Note: the PDK is modified. The flow below ran on ASAP7 with modified .lib files, in which the cells' delays, pin capacitances and power were randomly rescaled. The results are therefore not those of the original ASAP7. The other PDK files (.lef, .gds, wire RC) are unchanged.

File: config.mk
export PLATFORM = asap7
export DESIGN_NAME = alu_arbiter
export DESIGN_NICKNAME = d
export VERILOG_FILES = /design/src/rtl/alu_arbiter.sv
export SDC_FILE = /design/constraint.sdc
export NUM_CORES = 1
export LEC_CHECK = 0
export BC_NLDM_LIB_FILES = /design/modified/asap7sc7p5t_AO_RVT_FF_nldm_211120.lib /design/modified/asap7sc7p5t_INVBUF_RVT_FF_nldm_220122.lib /design/modified/asap7sc7p5t_OA_RVT_FF_nldm_211120.lib /design/modified/asap7sc7p5t_SIMPLE_RVT_FF_nldm_211120.lib /design/modified/asap7sc7p5t_SEQ_RVT_FF_nldm_220123.lib
export BUFFER_PORTS_ARGS = -buffer_cell BUFx2_ASAP7_75t_R
export CAP_MARGIN = 20
export CELL_PAD_IN_SITES_DETAIL_PLACEMENT = 1
export CELL_PAD_IN_SITES_GLOBAL_PLACEMENT = 1
export CORE_UTILIZATION = 33
export CORNER = BC
export CTS_CLUSTER_DIAMETER = 8
export CTS_CLUSTER_SIZE = 40
export DETAILED_ROUTE_END_ITERATION = 16
export MAX_ROUTING_LAYER = M5
export PLACE_DENSITY_LB_ADDON = 0.1
export SYNTH_ARGS = -nofsm -noshare
export SYNTH_HDL_FRONTEND = slang
export SYNTH_SLANG_ARGS = --single-unit
File: constraint.sdc
# times in ps, capacitances in fF
create_clock -name clk -period 230 [get_ports clk]
set_input_delay 0 -clock clk [delete_from_list [all_inputs] [get_ports clk]]
set_output_delay 0 -clock clk [all_outputs]
set_load 0.5 [all_outputs]
File: src/rtl/alu_arbiter.sv
`timescale 1ns/1ps
`default_nettype none
// ============================================================================
//  Module      : alu_arbiter
//  Description : Two-port arbiter in front of a shared combinational ALU.
//                One operation is in flight at a time (IDLE -> EXEC -> RESP).
//                The result and Zero flag are registered and held until the
//                owning requester consumes them.
//  Revision    : 1.0 - initial release
// ============================================================================
module alu_arbiter #(
  parameter int PRIO_FIXED = 0
) (
  input  logic        clk,
  input  logic        reset,
  input  logic        req0_valid,
  output logic        req0_ready,
  input  logic [31:0] req0_a,
  input  logic [31:0] req0_b,
  input  logic [2:0]  req0_op,
  input  logic        req1_valid,
  output logic        req1_ready,
  input  logic [31:0] req1_a,
  input  logic [31:0] req1_b,
  input  logic [2:0]  req1_op,
  output logic        rsp0_valid,
  input  logic        rsp0_ready,
  output logic        rsp1_valid,
  input  logic        rsp1_ready,
  output logic [31:0] rsp_result,
  output logic        rsp_zero,
  output logic [31:0] alu_a,
  output logic [31:0] alu_b,
  output logic [2:0]  alu_ctrl,
  input  logic [31:0] alu_result,
  input  logic        alu_zero
);

  typedef enum logic [1:0] {
    ST_IDLE = 2'd0,
    ST_EXEC = 2'd1,
    ST_RESP = 2'd2
  } state_t;

  state_t      state_q, state_d;
  logic        owner_q, owner_d;
  logic        last_grant_q, last_grant_d;
  logic [31:0] opa_q, opa_d;
  logic [31:0] opb_q, opb_d;
  logic [2:0]  op_q, op_d;
  logic [31:0] result_q, result_d;
  logic        zero_q, zero_d;

  logic        grant_any;
  logic        grant_port;
  logic        accept;
  logic        rsp_release;

  // Grant selection: only the valid flags and the last winner matter, never the payload
  always_comb begin
    grant_any  = req0_valid | req1_valid;
    grant_port = ((PRIO_FIXED == 0) && req0_valid && req1_valid) ? ~last_grant_q : ~req0_valid;
    // Ready is held off while reset is asserted, even though the state already reads IDLE
    accept     = reset && (state_q == ST_IDLE) && grant_any;
    req0_ready = accept & ~grant_port;
    req1_ready = accept &  grant_port;
  end

  // Next-state and datapath register updates for the three-phase transaction
  always_comb begin
    state_d      = state_q;
    owner_d      = owner_q;
    last_grant_d = last_grant_q;
    opa_d        = opa_q;
    opb_d        = opb_q;
    op_d         = op_q;
    result_d     = result_q;
    zero_d       = zero_q;
    rsp_release  = owner_q ? rsp1_ready : rsp0_ready;
    case (state_q)
      ST_IDLE: begin
        if (accept) begin
          state_d      = ST_EXEC;
          owner_d      = grant_port;
          last_grant_d = grant_port;
          opa_d        = grant_port ? req1_a  : req0_a;
          opb_d        = grant_port ? req1_b  : req0_b;
          op_d         = grant_port ? req1_op : req0_op;
        end
      end
      ST_EXEC: begin
        result_d = alu_result;
        zero_d   = alu_zero;
        state_d  = ST_RESP;
      end
      ST_RESP: begin
        if (rsp_release) begin
          state_d = ST_IDLE;
        end
      end
      default: begin
        state_d = ST_IDLE;
      end
    endcase
  end

  // State registers; reset aborts any transaction and favours port 0 next
  always_ff @(posedge clk) begin
    if (!reset) begin
      state_q      <= ST_IDLE;
      owner_q      <= 1'b0;
      last_grant_q <= 1'b1;
      opa_q        <= 32'd0;
      opb_q        <= 32'd0;
      op_q         <= 3'd0;
      result_q     <= 32'd0;
      zero_q       <= 1'b0;
    end else begin
      state_q      <= state_d;
      owner_q      <= owner_d;
      last_grant_q <= last_grant_d;
      opa_q        <= opa_d;
      opb_q        <= opb_d;
      op_q         <= op_d;
      result_q     <= result_d;
      zero_q       <= zero_d;
    end
  end

  // Response and ALU drive come straight from registered state
  always_comb begin
    rsp0_valid = reset && (state_q == ST_RESP) && !owner_q;
    rsp1_valid = reset && (state_q == ST_RESP) &&  owner_q;
    rsp_result = result_q;
    rsp_zero   = zero_q;
    alu_a      = opa_q;
    alu_b      = opb_q;
    alu_ctrl   = op_q;
  end

endmodule
`default_nettype wire

File: asap7_excerpts/config.mk
# From asap7/config.mk (excerpt)
# The design's config.mk overrides what is set with ?=.
export DONT_USE_CELLS          = *x1p*_ASAP7* *xp*_ASAP7*
export DONT_USE_CELLS          += SDF* ICG*
export PLACE_DENSITY ?= 0.60
export MIN_ROUTING_LAYER       ?= M2
export MIN_CLK_ROUTING_LAYER   ?= M4
export MAX_ROUTING_LAYER       ?= M7
File: asap7_excerpts/tech.lef
# From asap7/lef/asap7_tech_1x_201209.lef (excerpt)
LAYER M1
  TYPE ROUTING ;
  DIRECTION VERTICAL ;
  PITCH 0.036 ;
  WIDTH 0.018 ;
END M1
LAYER M2
  TYPE ROUTING ;
  DIRECTION HORIZONTAL ;
  WIDTH 0.018 ;
  PITCH 0.045 0.036 ;
END M2
LAYER M3
  TYPE ROUTING ;
  DIRECTION VERTICAL ;
  PITCH 0.036 ;
  WIDTH 0.018 ;
END M3
LAYER M4
  TYPE ROUTING ;
  DIRECTION HORIZONTAL ;
  PITCH 0.048 ;
  WIDTH 0.024 ;
END M4
LAYER M5
  TYPE ROUTING ;
  DIRECTION VERTICAL ;
  PITCH 0.048 ;
  WIDTH 0.024 ;
END M5
LAYER M6
  TYPE ROUTING ;
  DIRECTION HORIZONTAL ;
  PITCH 0.064 ;
  WIDTH 0.032 ;
END M6
LAYER M7
  TYPE ROUTING ;
  DIRECTION VERTICAL ;
  PITCH 0.064 ;
  WIDTH 0.032 ;
  TYPE ROUTING ;
  DIRECTION VERTICAL ;
END M7
# From asap7/lef/asap7sc7p5t_28_R_1x_220121a.lef (excerpt)
SITE asap7sc7p5t
  CLASS CORE ;
  SIZE 0.054 BY 0.270 ;
END asap7sc7p5t
File: asap7_excerpts/setRC.tcl
# From asap7/setRC.tcl (excerpt)
# kohm/um and fF/um, for estimates until the routed wires are extracted.
set_layer_rc -layer M2 -resistance 4.62311E-02 -capacitance 1.84542E-01
set_layer_rc -layer M3 -resistance 3.63251E-02 -capacitance 1.53955E-01
set_layer_rc -layer M4 -resistance 2.03083E-02 -capacitance 1.89434E-01
set_layer_rc -layer M5 -resistance 1.93005E-02 -capacitance 1.71593E-01
set_layer_rc -layer M6 -resistance 1.18619E-02 -capacitance 1.76146E-01
set_layer_rc -layer M7 -resistance 1.25311E-02 -capacitance 1.47030E-01
set_wire_rc -signal -resistance 3.23151E-02 -capacitance 1.73323E-01
set_wire_rc -clock -resistance 5.13971E-02 -capacitance 1.44549E-01
File: asap7_excerpts/modified/cells.lib
/* modified .lib: these are not the original PDK's values */
/* An excerpt, not the whole library; the values are the modified ones that the flow read. Cells:
   for some kinds of gate, the type with the most instances after synthesis of run 1. Some cells of
   the worst setup path after synthesis of run 1 are included. Some of that path's arcs have their
   delay table, with only the index points near the path's slews and loads. Of an arc's conditions,
   only those that set its delay on the path are kept. Further tables are examples, with their first
   few index points only. All files have the units and conditions of the first. Everything else is
   left out. */
/* /design/modified/asap7sc7p5t_AO_RVT_FF_nldm_211120.lib (modified) */
library (asap7sc7p5t_AO_RVT_FF_nldm_211120) {
  delay_model : table_lookup;
  capacitive_load_unit (1,ff);
  leakage_power_unit : "1pW";
  time_unit : "1ps";
  voltage_unit : "1V";
  nom_voltage : 0.77;
  lu_table_template (delay_template_7x7_x1) {
    variable_1 : input_net_transition;
    variable_2 : total_output_net_capacitance;
  }
  power_lut_template (power_template_7x7_x1) {
    variable_1 : input_transition_time;
    variable_2 : total_output_net_capacitance;
  }
  cell (AO21x1_ASAP7_75t_R) {
    area : 0.08748;
    leakage_power () {
      value : 41.0076;
    }
    pin (Y) {
      direction : output;
      function : "(A1 * A2) + (B)";
      timing () {
        related_pin : "B";
        timing_sense : positive_unate;
        timing_type : combinational;
        when : "(!A1 * A2)";
        cell_rise (delay_template_7x7_x1) {
          index_1 ("20, 40, 80");
          index_2 ("0.72, 1.44, 2.88");
          values ( \
            "15.7672, 18.197, 22.6824", \
            "18.9782, 21.4186, 25.8941", \
            "22.9702, 25.511, 30.0443" \
          );
        }
      }
      internal_power () {
        related_pin : "B";
        when : "(!A1 * !A2)";
        rise_power (power_template_7x7_x1) {
          index_1 ("5, 10, 20");
          index_2 ("0.72, 1.44, 2.88");
          values ( \
            "0.0722465, 0.0756453, 0.0785929", \
            "0.0687776, 0.0715743, 0.0746251", \
            "0.0667464, 0.0692816, 0.0725035" \
          );
        }
      }
    }
    pin (A1) {
      direction : input;
      capacitance : 0.452606;
    }
    pin (A2) {
      direction : input;
      capacitance : 0.462946;
    }
    pin (B) {
      direction : input;
      capacitance : 0.463158;
    }
  }
}
/* /design/modified/asap7sc7p5t_INVBUF_RVT_FF_nldm_220122.lib (modified) */
library (asap7sc7p5t_INVBUF_RVT_FF_nldm_211120) {
  lu_table_template (delay_template_7x7_x1) {
    variable_1 : input_net_transition;
    variable_2 : total_output_net_capacitance;
  }
  cell (BUFx2_ASAP7_75t_R) {
    area : 0.0729;
    leakage_power () {
      value : 65.2339;
    }
    pin (Y) {
      direction : output;
      function : "A";
      timing () {
        related_pin : "A";
        timing_sense : positive_unate;
        timing_type : combinational;
        cell_rise (delay_template_7x7_x1) {
          index_1 ("10, 20, 40, 80");
          index_2 ("5.76, 11.52");
          values ( \
            "31.3861, 43.1016", \
            "35.475, 47.1889", \
            "41.209, 53.0345", \
            "48.7793, 60.5173" \
          );
        }
      }
    }
    pin (A) {
      direction : input;
      capacitance : 0.403929;
    }
  }
  cell (INVx1_ASAP7_75t_R) {
    area : 0.04374;
    leakage_power () {
      value : 19.8959;
    }
    pin (Y) {
      direction : output;
      function : "!A";
      timing () {
        related_pin : "A";
        timing_sense : negative_unate;
        timing_type : combinational;
        cell_rise (delay_template_7x7_x1) {
          index_1 ("5, 10");
          index_2 ("0.72, 1.44");
          values ( \
            "7.31025, 10.0899", \
            "9.39056, 12.4568" \
          );
        }
      }
    }
    pin (A) {
      direction : input;
      capacitance : 0.676879;
    }
  }
}
/* /design/modified/asap7sc7p5t_OA_RVT_FF_nldm_211120.lib (modified) */
library (asap7sc7p5t_OA_RVT_FF_nldm_211120) {
  lu_table_template (delay_template_7x7_x1) {
    variable_1 : input_net_transition;
    variable_2 : total_output_net_capacitance;
  }
  power_lut_template (power_template_7x7_x1) {
    variable_1 : input_transition_time;
    variable_2 : total_output_net_capacitance;
  }
  cell (OA211x2_ASAP7_75t_R) {
    area : 0.11664;
    leakage_power () {
      value : 53.8363;
    }
    pin (Y) {
      direction : output;
      function : "(A1 * B * C) + (A2 * B * C)";
      timing () {
        related_pin : "A2";
        timing_sense : positive_unate;
        timing_type : combinational;
        cell_rise (delay_template_7x7_x1) {
          index_1 ("5, 10, 20");
          index_2 ("1.44, 2.88, 5.76");
          values ( \
            "27.7993, 32.0698, 39.0782", \
            "29.566, 33.7713, 40.7965", \
            "33.7296, 37.9064, 44.8822" \
          );
        }
      }
      timing () {
        related_pin : "C";
        timing_sense : positive_unate;
        timing_type : combinational;
        when : "(A1 * A2 * B)";
        cell_fall (delay_template_7x7_x1) {
          index_1 ("20, 40");
          index_2 ("2.88, 5.76");
          values ( \
            "51.2646, 58.0444", \
            "61.6968, 68.4572" \
          );
        }
      }
      internal_power () {
        related_pin : "C";
        when : "(!A1 * A2 * B)";
        rise_power (power_template_7x7_x1) {
          index_1 ("5, 10");
          index_2 ("1.44, 2.88");
          values ( \
            "0.152379, 0.156362", \
            "0.150966, 0.154814" \
          );
        }
      }
    }
    pin (A1) {
      direction : input;
      capacitance : 0.427521;
    }
    pin (A2) {
      direction : input;
      capacitance : 0.450631;
    }
    pin (B) {
      direction : input;
      capacitance : 0.345243;
    }
    pin (C) {
      direction : input;
      capacitance : 0.353336;
    }
  }
}
/* /design/modified/asap7sc7p5t_SIMPLE_RVT_FF_nldm_211120.lib (modified) */
library (asap7sc7p5t_SIMPLE_RVT_FF_nldm_250407) {
  lu_table_template (delay_template_7x7) {
    variable_1 : input_net_transition;
    variable_2 : total_output_net_capacitance;
  }
  cell (AND2x2_ASAP7_75t_R) {
    area : 0.08748;
    cell_leakage_power : 66.7143;
    leakage_power () {
      value : 66.7143;
    }
    pin (Y) {
      direction : output;
      function : "(A * B)";
      timing () {
        related_pin : "A";
        timing_sense : positive_unate;
        timing_type : combinational;
        cell_rise (delay_template_7x7) {
          index_1 ("5, 10, 20");
          index_2 ("1.44, 2.88");
          values ( \
            "21.6965, 25.4116", \
            "23.1447, 26.8562", \
            "25.7292, 29.4604" \
          );
        }
      }
    }
    pin (A) {
      direction : input;
      capacitance : 0.492008;
    }
    pin (B) {
      direction : input;
      capacitance : 0.502;
    }
  }
  cell (NAND2x1_ASAP7_75t_R) {
    area : 0.08748;
    cell_leakage_power : 64.9903;
    leakage_power () {
      value : 64.9903;
    }
    pin (Y) {
      direction : output;
      function : "(!A) + (!B)";
    }
    pin (A) {
      direction : input;
      capacitance : 0.830815;
    }
    pin (B) {
      direction : input;
      capacitance : 0.832023;
    }
  }
  cell (NAND2x2_ASAP7_75t_R) {
    area : 0.1458;
    pin (Y) {
      direction : output;
      function : "(!A) + (!B)";
      timing () {
        related_pin : "B";
        timing_sense : negative_unate;
        timing_type : combinational;
        cell_rise (delay_template_7x7) {
          index_1 ("10, 20, 40, 80");
          index_2 ("1.44, 2.88, 5.76");
          values ( \
            "8.63604, 10.9457, 15.3161", \
            "11.0856, 14.1316, 18.9856", \
            "14.6831, 18.6423, 25.0136", \
            "20.0631, 25.2861, 33.6518" \
          );
        }
      }
    }
    pin (A) {
      direction : input;
      capacitance : 1.6163;
    }
    pin (B) {
      direction : input;
      capacitance : 1.71076;
    }
  }
  cell (NOR2x1_ASAP7_75t_R) {
    area : 0.08748;
    cell_leakage_power : 34.8634;
    leakage_power () {
      value : 34.8634;
    }
    pin (Y) {
      direction : output;
      function : "(!A * !B)";
      timing () {
        related_pin : "A";
        timing_sense : negative_unate;
        timing_type : combinational;
        cell_rise (delay_template_7x7) {
          index_1 ("5, 10");
          index_2 ("0.72, 1.44");
          values ( \
            "8.16867, 10.443", \
            "9.63594, 11.9828" \
          );
        }
      }
    }
    pin (A) {
      direction : input;
      capacitance : 1.10033;
    }
    pin (B) {
      direction : input;
      capacitance : 1.11523;
    }
  }
  cell (OR3x1_ASAP7_75t_R) {
    area : 0.08748;
    cell_leakage_power : 66.9822;
    leakage_power () {
      value : 66.9822;
    }
    pin (Y) {
      direction : output;
      function : "(A) + (B) + (C)";
      timing () {
        related_pin : "A";
        timing_sense : positive_unate;
        timing_type : combinational;
        cell_rise (delay_template_7x7) {
          index_1 ("5, 10, 20");
          index_2 ("0.72, 1.44");
          values ( \
            "10.7844, 13.0314", \
            "12.3036, 14.5534", \
            "14.3787, 16.6609" \
          );
        }
      }
    }
    pin (A) {
      direction : input;
      capacitance : 0.529493;
    }
    pin (B) {
      direction : input;
      capacitance : 0.496681;
    }
    pin (C) {
      direction : input;
      capacitance : 0.523477;
    }
  }
}
/* /design/modified/asap7sc7p5t_SEQ_RVT_FF_nldm_220123.lib (modified) */
library (asap7sc7p5t_SEQ_RVT_FF_nldm_220123) {
  lu_table_template (delay_template_7x7) {
    variable_1 : input_net_transition;
    variable_2 : total_output_net_capacitance;
  }
  power_lut_template (passive_power_template_7x1) {
    variable_1 : input_transition_time;
  }
  cell (DFFHQNx1_ASAP7_75t_R) {
    area : 0.2916;
    leakage_power () {
      value : 99.4607;
    }
    pin (QN) {
      direction : output;
      function : "IQN";
      timing () {
        related_pin : "CLK";
        timing_sense : non_unate;
        timing_type : rising_edge;
        cell_fall (delay_template_7x7) {
          index_1 ("5, 10");
          index_2 ("0.72, 1.44");
          values ( \
            "48.6537, 54.0414", \
            "50.9565, 56.3488" \
          );
        }
      }
    }
    pin (CLK) {
      direction : input;
      capacitance : 0.558551;
      internal_power () {
        when : "(!D * !QN)";
        fall_power (passive_power_template_7x1) {
          index_1 ("5, 10, 20");
          values ( \
            "0.627747, 0.62268, 0.61817" \
          );
        }
      }
    }
    pin (D) {
      direction : input;
      capacitance : 0.664844;
    }
    ff (IQN,IQNN) {
      clocked_on : "CLK";
      next_state : "!D";
    }
  }
}
The following results are with the modified .lib, not the original.
Yosys cells after proc, flatten, opt, wreduce, memory -nomap -nowiden
Index checks and enable logic that the tools add are counted.
{"block": "totals", "regBits": 104, "latchBits": 0, "ramBits": 0, "mem_bits_ro": 0, "out_inout_bits": 104, "word_cells": 36, "n_memories": 0}
{"block": "classes", "addsub": 0, "multipliers": 0, "div_mod_pow": 0, "n_lt_le_gt_ge": 0, "eq_ne": 4, "shift": 0, "mux": 8, "bitwise": 6, "reduce_logical": 10}
{"op": "32-bit 2-to-1 mux", "count": 2}
{"op": "1-bit logical AND", "count": 6}
{"op": "2-bit one-hot mux with 3 select lines", "count": 1}
{"op": "2-bit 2-to-1 mux", "count": 2}
{"op": "2-bit != test, second input constant", "count": 2}
{"op": "2-bit AND reduction", "count": 2}
{"op": "3-bit 2-to-1 mux", "count": 1}
{"op": "1-bit NOT", "count": 3}
{"op": "1-bit bitwise AND", "count": 2}
{"op": "2-bit by 1-bit == test with 1-bit output, second input constant", "count": 1}
{"op": "2-bit == test, second input constant", "count": 1}
{"op": "2-bit zero test", "count": 1}
{"op": "1-bit 2-to-1 mux", "count": 2}
{"op": "1-bit zero test", "count": 1}
{"op": "1-bit OR", "count": 1}

Depth between registers and ports, before layout
Gate-level depths: netlist of run 1.
{"block": "logic_depth", "word_depth": 5, "ltp_mapped": 7, "ltp_nobuf": 4}

Worst setup path after synthesis of run 1
Ideal clock, no wire load.
{"block": "synth_timing", "kind": "flip-flop to flip-flop", "start": "register state_q[0]", "end": "register opa_q[1] (netlist: alu_a[1])", "setup_time_ps": 22.7, "arrival_ps": 224.2, "required_ps": 207.3, "slack_ps": -16.9, "path_stages_with_launch": 7, "cell_sequence": "DFFHQNx1 > OA211x2 > NAND2x2 > BUFx2 > AO21x1 > OA211x2 > BUFx6f"}
{"block": "synth_via", "elab_chain_len": 4}
{"element": "start: declaration", "line_no": "45", "rtl": "state_t state_q, state_d;"}
{"element": "start signal: assignment", "line_no": "119", "rtl": "state_q <= state_d;"}
{"element": "2-bit zero test *", "line_no": "64, 80"}
{"element": "1-bit logical AND (2 in series)", "line_no": "64", "rtl": "accept = reset && (state_q == ST_IDLE) && grant_any;"}
{"element": "2-bit AND reduction (no source line) *"}
{"element": "end signal: assignment", "line_no": "122", "rtl": "opa_q <= opa_d;"}
{"element": "end: declaration", "line_no": "48", "rtl": "logic [31:0] opa_q, opa_d;"}
Mark *: on every way between the ends. The rest lies on a longest branch, timed or not.
A chain may end at the register's enable or synchronous reset.

Final worst setup path of run 1
{"block": "layout_timing", "start": "register state_q[0]", "end": "output req0_ready"}
{"block": "layout_via", "elab_chain_len": 4}
{"element": "2-bit zero test", "line_no": "64"}
{"element": "1-bit logical AND (2 in series)", "line_no": "64"}
{"element": "1-bit bitwise AND", "line_no": "65", "rtl": "req0_ready = accept & ~grant_port;"}
{"element": "end: declaration", "line_no": "17", "rtl": "output logic req0_ready,"}
No other way between the ends.

Use of the excerpt's cells after synthesis of run 1
{"cell": "AO21x1", "count": 135, "area_um2": 11.810}
{"cell": "BUFx2", "count": 121, "area_um2": 8.821}
{"cell": "DFFHQNx1", "count": 104, "area_um2": 30.326}
{"cell": "INVx1", "count": 104, "area_um2": 4.549}
{"cell": "OA211x2", "count": 101, "area_um2": 11.781}
{"cell": "AND2x2", "count": 68, "area_um2": 5.949}
{"cell": "OR3x1", "count": 33, "area_um2": 2.887}
{"cell": "NOR2x1", "count": 3, "area_um2": 0.262}
{"cell": "NAND2x1", "count": 2, "area_um2": 0.175}
{"cell": "NAND2x2", "count": 1, "area_um2": 0.146}
{"cell": "types not in the excerpt (10)", "count": 46, "area_um2": 6.561}
{"cell": "all cells", "count": 718, "area_um2": 83.266}

Slew, load and delay along the worst setup path after synthesis of run 1
Ideal clock, no wire load.
{"block": "synth_launch", "kind": "flip-flop to flip-flop", "launch_clk_at_ps": 0.0}
{"cell": "DFFHQNx1", "pins": "CLK -> QN", "edge_in_out": "rise -> fall", "in_slew_ps": 0.0, "output_load_fF": 1.21, "cell_delay_ps": 50.0, "out_arrival_ps": 50.0}
{"cell": "OA211x2", "pins": "C -> Y", "edge_in_out": "fall -> fall", "in_slew_ps": 24.1, "output_load_fF": 4.74, "cell_delay_ps": 57.8, "out_arrival_ps": 107.8}
{"cell": "NAND2x2", "pins": "B -> Y", "edge_in_out": "fall -> rise", "in_slew_ps": 28.5, "output_load_fF": 3.74, "cell_delay_ps": 17.7, "out_arrival_ps": 125.5}
{"cell": "BUFx2", "pins": "A -> Y", "edge_in_out": "rise -> rise", "in_slew_ps": 20.7, "output_load_fF": 6.05, "cell_delay_ps": 36.3, "out_arrival_ps": 161.8}
{"cell": "AO21x1", "pins": "B -> Y", "edge_in_out": "rise -> rise", "in_slew_ps": 31.7, "output_load_fF": 0.45, "cell_delay_ps": 16.7, "out_arrival_ps": 178.5}
{"cell": "OA211x2", "pins": "A2 -> Y", "edge_in_out": "rise -> rise", "in_slew_ps": 7.7, "output_load_fF": 0.93, "cell_delay_ps": 27.3, "out_arrival_ps": 205.8}
{"cell": "BUFx6f", "pins": "A -> Y", "edge_in_out": "rise -> rise", "in_slew_ps": 13.0, "output_load_fF": 0.66, "cell_delay_ps": 18.4, "out_arrival_ps": 224.2}
{"block": "synth_capture", "arrival_ps": 224.2, "required_ps": 207.3, "slack_ps": -16.9}

The following results are with the modified .lib, not the original.
==> flow_summary.yaml, run 1 <==
synthesis:
  yosysWarnings: 1
  syn_area_per_cell_um2: 0.116
  syn_inst: 718
  synth-xor-area-share_pct: 0
  synth_fa_ha_area_share_pct: 0
  synth_comb_area_leader: "compound AO/OA/AOI/OAI gates"
  synth_simple_gate_area_share_pct: 11.8
  async_flop_share_pct: 0
  synth_compound_area_share_pct: 28.9
  yosysUniqueCellTypes: 20
  netlist_top_cells_count: "AO21x1 (135), BUFx2 (121), DFFHQNx1 (104), INVx1 (104), OA211x2 (101)"
  ys_ff_latch: 104
  yosysMostFrequentCell: "AO21x1"
  synth_flop_cell: "DFFHQNx1"
  synth_nets: 891
  yosysTopAreaCell: "DFFHQNx1"
  synth_top_area_share_pct: 36.4
  synthTopCellsByArea: "DFFHQNx1 (36%), AO21x1 (14%), OA211x2 (14%)"
  synth_area_um2: 83.3
  ys_seq_area_share_pct: 36.4
timing:
  setup_tns_ps: -757
  worst_slew_pin_slew_ps: 130
  finalHoldViolations: 1
  final.min_clock_period_ps: 254
  whs_ps: -0.209
  setup_slack_ps: -23.5
  period_share_pct: 110
  rsz0062_at_grt: "yes"
  fmax_mhz: 3940
  setup_viol: 71
  relSlewSlack_pct: 59.4
  slew_viol_final: 0
  finClkSkew_ps: 3.99
floorplan:
  rows: 58
  initial_core_util_pct: 33.6
  coreArea_um2: 248
  die_y_um: 17.9
  num_io_pins: 277
  die_x_um: 17.9
  dieArea_um2: 320
pwr:
  comb_power_share_pct: 34.9
  swShare_pct: 32.3
  total_power_uw: 1720
  leakage_uw: 0.0556
  internal-power_uw: 1160
  power_frac_clock_pct: 25.0
  p_seq_share_pct: 40.1
  p_per_area_nw_per_um2: 13300
  peakVddDrop_uv: 4520
  p_sw_uw: 556
setup_path:
  cpMostUsedCell: "BUFx6f"
  max_stage_delay_ps: 62
  path_buf_inv: 2
  required_ps: 230
  end_kind: "primary output"
  crit_slowest_cell: "DFFHQNx1"
  path_delay_family: "flip-flops"
  crit_fanout: 3
  critical_path_class: "register to primary output"
  cp.arrival_ps: 254
  worstSetupStartpointType: "register"
  path_cells: "OA211x2 -> NAND2x2 -> BUFx6f -> NOR2x2 -> BUFx6f"
final_layout:
  drive_gt1_share_pct: 70.2
  finalInstanceArea_um2: 129
  area_delta_synth_final_pct: 55.1
  diodes: 0
  final_util_pct: 52.1
  fillerInstances: 1988
  fin_nets: 1458
grt:
  gr-total-overflow: 0
  grt_pass1_vias: 7779
  grt_max_degree: 106
  grt_pass1_wl_um: 3980
  grt_usage_pct: 12.5
detailed_routing:
  wirelength_um: 3090
  first_pass_iters: 4
  post-route-drc-count: 0
  ant_nets: 0
  routed_via_density: 6.20
  vias: 8716
  wl_per_cell_um: 2.20
  drt_iter0_drc: 139
cts:
  path_clk_slew_ps: 39
  cts-htree-levels: 3
  tritoncts: "done"
  numCtsBuffers: 9
  cts.path.max_buffers: 2
  cts_root_buffer: "BUFx4"
  clk_latency_ps: 76
  cts_sinks: 104
place:
  place.gp.congestion: 0.586
  io_buffers: 276
  hpwl_um: 1700
  place_area_um2: 94.8
outcome:
  violations: "negative hold slack, negative setup slack"
  status: "complete, but fails checks"
hold_path:
  hp-class: "input pin to register"
flow_run:
  max_cap_violations: 0
-- per-stage QoR --
step,cells,setup WS [ps]
after floorplan,718,-9.86
after global placement,973,5.12
after detailed placement,973,3.33
after CTS,1202,-33.2
after global routing,1406,-36.8
final,1406,-23.5
-- what timing repair did --
action | CTS | global route
hold buffers | 201 | 200
endpoints found under the setup margin | 4 | 105
pin swaps | 2 | 3
gates resized for setup | 17 | 14
cloned | 2 | 2
hold endpoints to repair | 103 | 71
setup buffers | 10 | 2
-- final timing paths --
| path | slack [ps] | depth (start not counted) | startpoint | end |
|---|---|---|---|---|
| worst max-delay path | -24 | 5 | state_q[0]$_SDFFE_PN0P_ | req0_ready |
| worst min-delay path | -0.2 | 6 | req0_valid | owner_q$_SDFFE_PN0P_ |
| worst max register to register | -16 | 7 | state_q[0]$_SDFFE_PN0P_ | alu_a[5]$_SDFFE_PN0P_ |
| worst min register to register | 78 | 2 | owner_q$_SDFFE_PN0P_ | owner_q$_SDFFE_PN0P_ |
-- power groups by stage --
stage	clock [µW]	sequential (µW)	combinational, µW
floorplan	0	708	348
global placement	0	710	417
detailed placement	0	710	420
CTS	437	689	511
global route	458	693	631
finish	430	690	600
-- worst reg2reg max path, delay by kind of cell (launching register included) --
family / cells / stage delay [ps]
DFF: 1 / 62
and+or+nand+nor: 1 / 12
AOI/OAI and AO/OA: 3 / 91
buffers and inverters: 3 / 67
-- cells by family (layout without fill, tap and decap cells) --
group,Yosys count,in the layout
buf+inv,263,835
compound gates,240,240
simple gates,111,111
flops,104,104
-- state kept, by name, indices dropped and copies added, names as in the netlist --
name          count
alu_b            32
owner_q           1
rsp_result       32
rsp_zero          1
alu_ctrl          3
last_grant_q      1
alu_a            32
state_q           2
-- cells in the final DEF (no fill, tap or decap) --
cell type	count
BUFx3	16
AND4x1	3
INVx2	1
INVx1	104
AO32x1	1
BUFx6f	15
DFFHQNx1	103
CKINVDCx6p67	1
NAND2x1	2
CKINVDCx8	1
NOR2x1	2
INVx5	2
AND2x2	68
INVx4	1
OR3x1	33
OA21x2	1
NOR2x2	1
INVx8	1
CKINVDCx10	1
OAI21x1	1
BUFx2	673
OA211x2	101
NAND2x2	1
INVx6	1
OR2x2	1
BUFx12f	5
AOI21x1	1
AO21x1	135
DFFHQNx2	1
BUFx4f	2
BUFx4	11
-- final cells by class --
cell class / count / area (µm²) / share of cell area [%]
flip-flops and latches: 104 / 30.3 / 23.5
repair buffers: 713 / 54.4 / 42.1
multi-input cells: 351 / 33.9 / 26.3
well taps: 116 / 3.38 / 2.62
clock inverters: 7 / 1.47 / 1.14
clock buffers: 9 / 0.919 / 0.711
inverters: 106 / 4.71 / 3.65
-- layer usage --
metal | vias to the layer above | routed length, µm | GRT usage (%)
M7 | - | 0 | -
M6 | 0 | 0 | -
M5 | 0 | 178 | 4.32
M4 | 178 | 237 | 3.53
M3 | 571 | 1580 | 19.1
M2 | 4557 | 1100 | 20.2
M1 | 3410 | - | -
Note: power is estimated with default switching activity, not from simulation.
==> run 2, diff against run 1 <==
--- a/config.mk
+++ b/config.mk
@@ -5,9 +5,10 @@
 export SDC_FILE = /design/constraint.sdc
 export NUM_CORES = 1
 export LEC_CHECK = 0
+export ABC_CLOCK_PERIOD_IN_PS = 225
 export BC_NLDM_LIB_FILES = /design/modified/asap7sc7p5t_AO_RVT_FF_nldm_211120.lib /design/modified/asap7sc7p5t_INVBUF_RVT_FF_nldm_220122.lib /design/modified/asap7sc7p5t_OA_RVT_FF_nldm_211120.lib /design/modified/asap7sc7p5t_SIMPLE_RVT_FF_nldm_211120.lib /design/modified/asap7sc7p5t_SEQ_RVT_FF_nldm_220123.lib
 export BUFFER_PORTS_ARGS = -buffer_cell BUFx2_ASAP7_75t_R
-export CAP_MARGIN = 20
+export CAP_MARGIN = 10
 export CELL_PAD_IN_SITES_DETAIL_PLACEMENT = 1
 export CELL_PAD_IN_SITES_GLOBAL_PLACEMENT = 1
 export CORE_UTILIZATION = 33
==> constraint.sdc (replaced) <==
# times in ps, capacitances in fF
create_clock -name clk -period 225 [get_ports clk]
set_input_delay 0 -clock clk [delete_from_list [all_inputs] [get_ports clk]]
set_output_delay 0 -clock clk [all_outputs]
set_load 0.5 [all_outputs]
The following results are with the modified .lib, not the original.
==> flow_summary.yaml, run 2 (synthesis gave the netlist of run 1 again) <==
final_layout:
  regArea_um2: 30.3
  diodes: 0
  finalInstanceArea_um2: 129
  final_util_pct: 52.1
  fillerInstances: 1961
  final_cell_mix: "BUFx2 (662), AO21x1 (135), INVx1 (104), DFFHQNx1 (103), OA211x2 (101)"
  layout_commonest_cell: "BUFx2"
  drive_gt1_share_pct: 70.1
  post_layout_nonfiller_instances: 1402
  area_delta_synth_final_pct: 55.0
  fin_nets: 1454
  multi_input_area_um2: 33.9
pwr:
  peakVddDrop_uv: 4180
  leakage_uw: 0.0559
  p_per_area_nw_per_um2: 13700
place:
  post-place-cells: 977
  io_buffers: 276
  place_area_um2: 95.3
  hpwl_um: 1720
  place.gp.congestion: 0.606
setup_path:
  crit_fanout: 4
  rr_startpoint: "state_q[1]$_SDFFE_PN0P_"
  path_cells: "INVx2 -> BUFx12f -> AND4x1 -> BUFx3"
  r2r_cells: 6
  crit_slowest_cell: "DFFHQNx2"
  end_kind: "primary output"
  max_stage_delay_ps: 79
  worstSetupStartpointType: "register"
  path_buf_inv: 3
  timing.rr.end: "alu_b[31]$_SDFFE_PN0P_"
  cp.arrival_ps: 256
  required_ps: 225
  path_delay_family: "flip-flops"
  r2r_setup_slack_ps: -24
  critical_path_class: "register to primary output"
timing:
  setup_slack_ps: -30.5
  finClkSkew_ps: 5.35
  slew_viol_final: 0
  fmax_mhz: 3910
  finalHoldViolations: 0
  rsz0062_at_grt: "yes"
  setup_viol: 72
  period_share_pct: 114
  final.min_clock_period_ps: 256
  worst_slew_pin_slew_ps: 117
  relSlewSlack_pct: 63.3
detailed_routing:
  ant_nets: 0
  drt-m2-wl_um: 1090
  post-route-drc-count: 0
  wirelength_um: 3030
  drt_iter0_drc: 200
  first_pass_iters: 4
  routed_via_density: 6.18
  vias: 8671
  wl_m4_um: 265
  wl_per_cell_um: 2.16
  wl_m3_um: 1510
flow_run:
  max_cap_violations: 0
hold_path:
  holdPathEnd: "alu_a[25]$_SDFFE_PN0P_"
  min_path_cells: 5
  hp-start: "req0_a[25]"
  hp-class: "input pin to register"
cts:
  numCtsBuffers: 9
  tritoncts: "done"
  cts_sinks: 104
  clk_latency_ps: 77
  cts-htree-levels: 3
  cts_root_buffer: "BUFx4"
  cts.path.max_buffers: 2
  path_clk_slew_ps: 37
floorplan:
  rows: 58
  dieArea_um2: 320
  coreArea_um2: 248
  die_x_um: 17.9
  die_y_um: 17.9
  initial_core_util_pct: 33.6
  num_io_pins: 277
outcome:
  violations: "negative setup slack"
  status: "complete, but fails checks"
grt:
  grt_pass1_vias: 7887
  gr-total-overflow: 0
  grt_pass1_wl_um: 3970
  grt_usage_pct: 12.6
  grt_max_degree: 106
run 2: cell count changes in the layout (fill, tap and decap cells not counted), sizes merged:
cell     previous run  this run
BUF               722       719
CKINVDC             3         1
INV               110       111
run 2: area by class of cell:
class                           count  area share (%)
Clock inverter                      6           0.655
Multi-Input combinational cell    351            26.3
Timing Repair Buffer              709            42.3
Tap cell                          116            2.62
Clock buffer                       10           0.960
Inverter                          106            3.64
Sequential cell                   104            23.5
run 2: per-layer routing:
layer / track usage (%) / share of wire, % / vias up
M1: - / - / 3402
M2: 21.0 / 36 / 4535
M3: 18.9 / 50 / 555
M4: 3.65 / 8.7 / 179
M5: 3.61 / 5.5 / 0
M6: - / 0 / 0
M7: - / 0 / -
run 2: how the worst max path moves through the flow:
stage                                  from                endpoint  slack [ps]  cells past startpoint
floorplan           state_q[0]$_SDFFE_PN0P_   alu_a[1]$_SDFFE_PN0P_         -15                      6
global placement    state_q[0]$_SDFFE_PN0P_  alu_a[21]$_SDFFE_PN0P_           6                      4
detailed placement  state_q[0]$_SDFFE_PN0P_  alu_b[16]$_SDFFE_PN0P_         0.5                      4
CTS                 state_q[0]$_SDFFE_PN0P_              req0_ready         -38                      5
global route        state_q[1]$_SDFFE_PN0P_              rsp0_valid         -42                      4
finish              state_q[1]$_SDFFE_PN0P_              rsp0_valid         -31                      4
run 2: per-stage QoR:
stage          total power, µW  hold slack (ps)  TNS (ps)  setup slack [ps]
2_1_floorplan             1080             20.7      -882             -14.9
3_3_place_gp              1160             49.0         0              5.75
3_5_place_dp              1160             49.3         0             0.531
4_1_cts                   1690            -36.4     -1653             -38.5
5_1_grt                   1830           -0.677     -1919             -42.1
6_report                  1760             3.35     -1281             -30.5
run 2: timing repair:
| action | in CTS | in global routing |
|---|---|---|
| hold buffers | 203 | 187 |
| endpoints found under the hold margin | 103 | 70 |
| resized for setup | 24 | 17 |
| endpoints found under the setup margin | 50 | 106 |
| cloned | 5 | 2 |
| setup buffers | 12 | 0 |
| pin swaps | 2 | 3 |
run 2: worst reg2reg max path: stages, from the launching register on:
cell and delay [ps]:
DFFHQNx2 79, BUFx6f 31, NAND2x2 12, BUFx3 32, BUFx12f 30, AO21x1 23
OA211x2 28
run 2: report_power, final:
group	internal (µW)	total [µW]	switching [µW]
clock network	160	442	282
registers	684	705	20.8
logic	379	618	240
==> run 3, diff against run 2 <==
--- a/config.mk
+++ b/config.mk
@@ -18,6 +18,7 @@
 export DETAILED_ROUTE_END_ITERATION = 16
 export MAX_ROUTING_LAYER = M5
 export PLACE_DENSITY_LB_ADDON = 0.1
+export SETUP_SLACK_MARGIN = 40.0
 export SYNTH_ARGS = -nofsm -noshare
 export SYNTH_HDL_FRONTEND = slang
 export SYNTH_SLANG_ARGS = --single-unit
The following results are with the modified .lib, not the original.
==> flow_summary.yaml, run 3 (synthesis gave the netlist of run 1 again) <==
final_layout:
  fin_nets: 1513
  finalInstanceArea_um2: 138
  final_cell_mix: "BUFx2 (603), AO21x1 (135), BUFx3 (121), INVx1 (103), DFFHQNx1 (103)"
  drive_gt1_share_pct: 71.4
  fillerInstances: 2003
  layout_commonest_cell: "BUFx2"
  diodes: 0
  area_delta_synth_final_pct: 65.8
floorplan:
  initial_core_util_pct: 33.6
  rows: 58
  die_y_um: 17.9
  dieArea_um2: 320
  num_io_pins: 277
  die_x_um: 17.9
  coreArea_um2: 248
grt:
  grt_pass1_vias: 7815
  grt_pass1_wl_um: 4020
  grt_max_degree: 106
  gr-total-overflow: 0
  grt_usage_pct: 12.8
detailed_routing:
  drt-m2-wl_um: 1150
  first_pass_iters: 4
  drt_iter0_drc: 159
  highest_layer: "M5"
  ant_nets: 0
  wl_m3_um: 1610
  wl_m4_um: 257
  wl_per_cell_um: 2.18
  post-route-drc-count: 0
  routed_via_density: 6.10
  vias: 8911
  wirelength_um: 3190
cts:
  cts.path.max_buffers: 2
  tritoncts: "done"
  numCtsBuffers: 9
  cts_sinks: 104
  clk_latency_ps: 76
  cts_root_buffer: "BUFx4"
  cts-htree-levels: 3
  path_clk_slew_ps: 37
timing:
  setup_viol: 107
  whs_ps: 3.70
  finClkSkew_ps: 4.54
  final.min_clock_period_ps: 262
  slew_viol_final: 0
  setup_slack_ps: -37.4
  relSlewSlack_pct: 57.8
  fmax_mhz: 3810
  period_share_pct: 117
  worst_slew_pin_slew_ps: 135
  finalHoldViolations: 0
  rsz0062_at_grt: "yes"
pwr:
  total_power_uw: 1860
  leakage_uw: 0.0635
  power_frac_clock_pct: 23.1
  internal-power_uw: 1300
  p_seq_share_pct: 37.9
  peakVddDrop_uv: 5050
  p_sw_uw: 564
  swShare_pct: 30.3
  comb_power_share_pct: 39.0
  p_per_area_nw_per_um2: 13500
hold_path:
  holdPathEnd: "state_q[1]$_SDFFE_PN0P_"
  hp-start: "rsp0_ready"
  hp-class: "input pin to register"
  min_path_cells: 6
setup_path:
  end_kind: "register"
  critical_path_class: "register to register"
  r2r_setup_slack_ps: -37
  r2r_cells: 7
  timing.rr.end: "alu_a[21]$_SDFFE_PN0P_"
  required_ps: 300
  crit_fanout: 8
  worstSetupStartpointType: "register"
  cp.arrival_ps: 337
  rr_startpoint: "state_q[0]$_SDFFE_PN0P_"
outcome:
  violations: "negative setup slack"
  status: "complete, but fails checks"
place:
  pre_cts_slack_ps: -1.15
  place.gp.congestion: 0.582
  hpwl_um: 1700
  place_area_um2: 94.6
  io_buffers: 276
flow_run:
  max_cap_violations: 0
-- run 3: cell count changes in the layout (fill, tap and decap cells not counted), moves of 2 or more --
cell,previous run,this run
INVx3,2,4
BUFx2,662,603
BUFx6f,18,12
BUFx3,17,121
BUFx4f,6,3
INVx8,1,3
BUFx4,9,11
BUFx12f,6,22
INVx6,0,2
-- run 3: worst max-delay path by stage --
stage / from / cells past startpoint / slack [ps] / end
finish: state_q[0]$_SDFFE_PN0P_ / 7 / -37 / alu_a[21]$_SDFFE_PN0P_
CTS: state_q[0]$_SDFFE_PN0P_ / 5 / -41 / req0_ready
global placement: state_q[0]$_SDFFE_PN0P_ / 5 / 0.3 / alu_b[31]$_SDFFE_PN0P_
detailed placement: state_q[0]$_SDFFE_PN0P_ / 4 / -1 / alu_b[16]$_SDFFE_PN0P_
global route: state_q[0]$_SDFFE_PN0P_ / 5 / -47 / rsp1_valid
floorplan: state_q[0]$_SDFFE_PN0P_ / 6 / -15 / alu_a[1]$_SDFFE_PN0P_
-- run 3: layout make-up --
cell class,instances,area (µm²),share of cell area (%)
repair buffers,763,62.6,45.4
flip-flops and latches,104,30.3,22.0
inverters,106,4.80,3.48
multi-input cells,351,34.1,24.7
clock buffers,10,1.15,0.835
well taps,116,3.38,2.45
repair inverters,5,0.583,0.423
clock inverters,6,1.08,0.782
-- run 3: per-stage QoR --
step	setup TNS (ps)	instances	utilization (%)
2_1_floorplan	-905	718	-
3_3_place_gp	0	972	38.2
3_5_place_dp	-8.17	972	38.2
4_1_cts	-2431	1220	47.4
5_1_grt	-3402	1461	55.7
6_report	-2552	1461	55.7
-- run 3: routing by layer --
| layer | track usage (%) | up-vias |
|---|---|---|
| M1 | - | 3520 |
| M2 | 21.4 | 4662 |
| M3 | 19.5 | 554 |
| M4 | 3.42 | 175 |
| M5 | 3.71 | 0 |
| M6 | - | 0 |
| M7 | - | - |
-- run 3: what timing repair did --
action	4_1_cts	5_1_grt
cloned	13	7
endpoints found under the hold margin	103	69
resized for setup	62	92
pin swaps	3	5
setup buffers	15	41
endpoints found under the setup margin	107	183
hold buffers	204	193
-- run 3: power groups by stage --
stage,sequential (µW),combinational [µW],clock (µW)
after floorplan,724,362,0
after global placement,726,423,0
after detailed placement,727,426,0
after CTS,704,569,438
after global routing,708,761,456
final,705,727,431
-- run 3: critical path: stages (launching register included) --
cell and delay (ps):
DFFHQNx1 62, OA211x2 49, BUFx3 27, BUFx12f 23
BUFx6f 21, BUFx12f 20, AO21x1 18, OA211x2 39
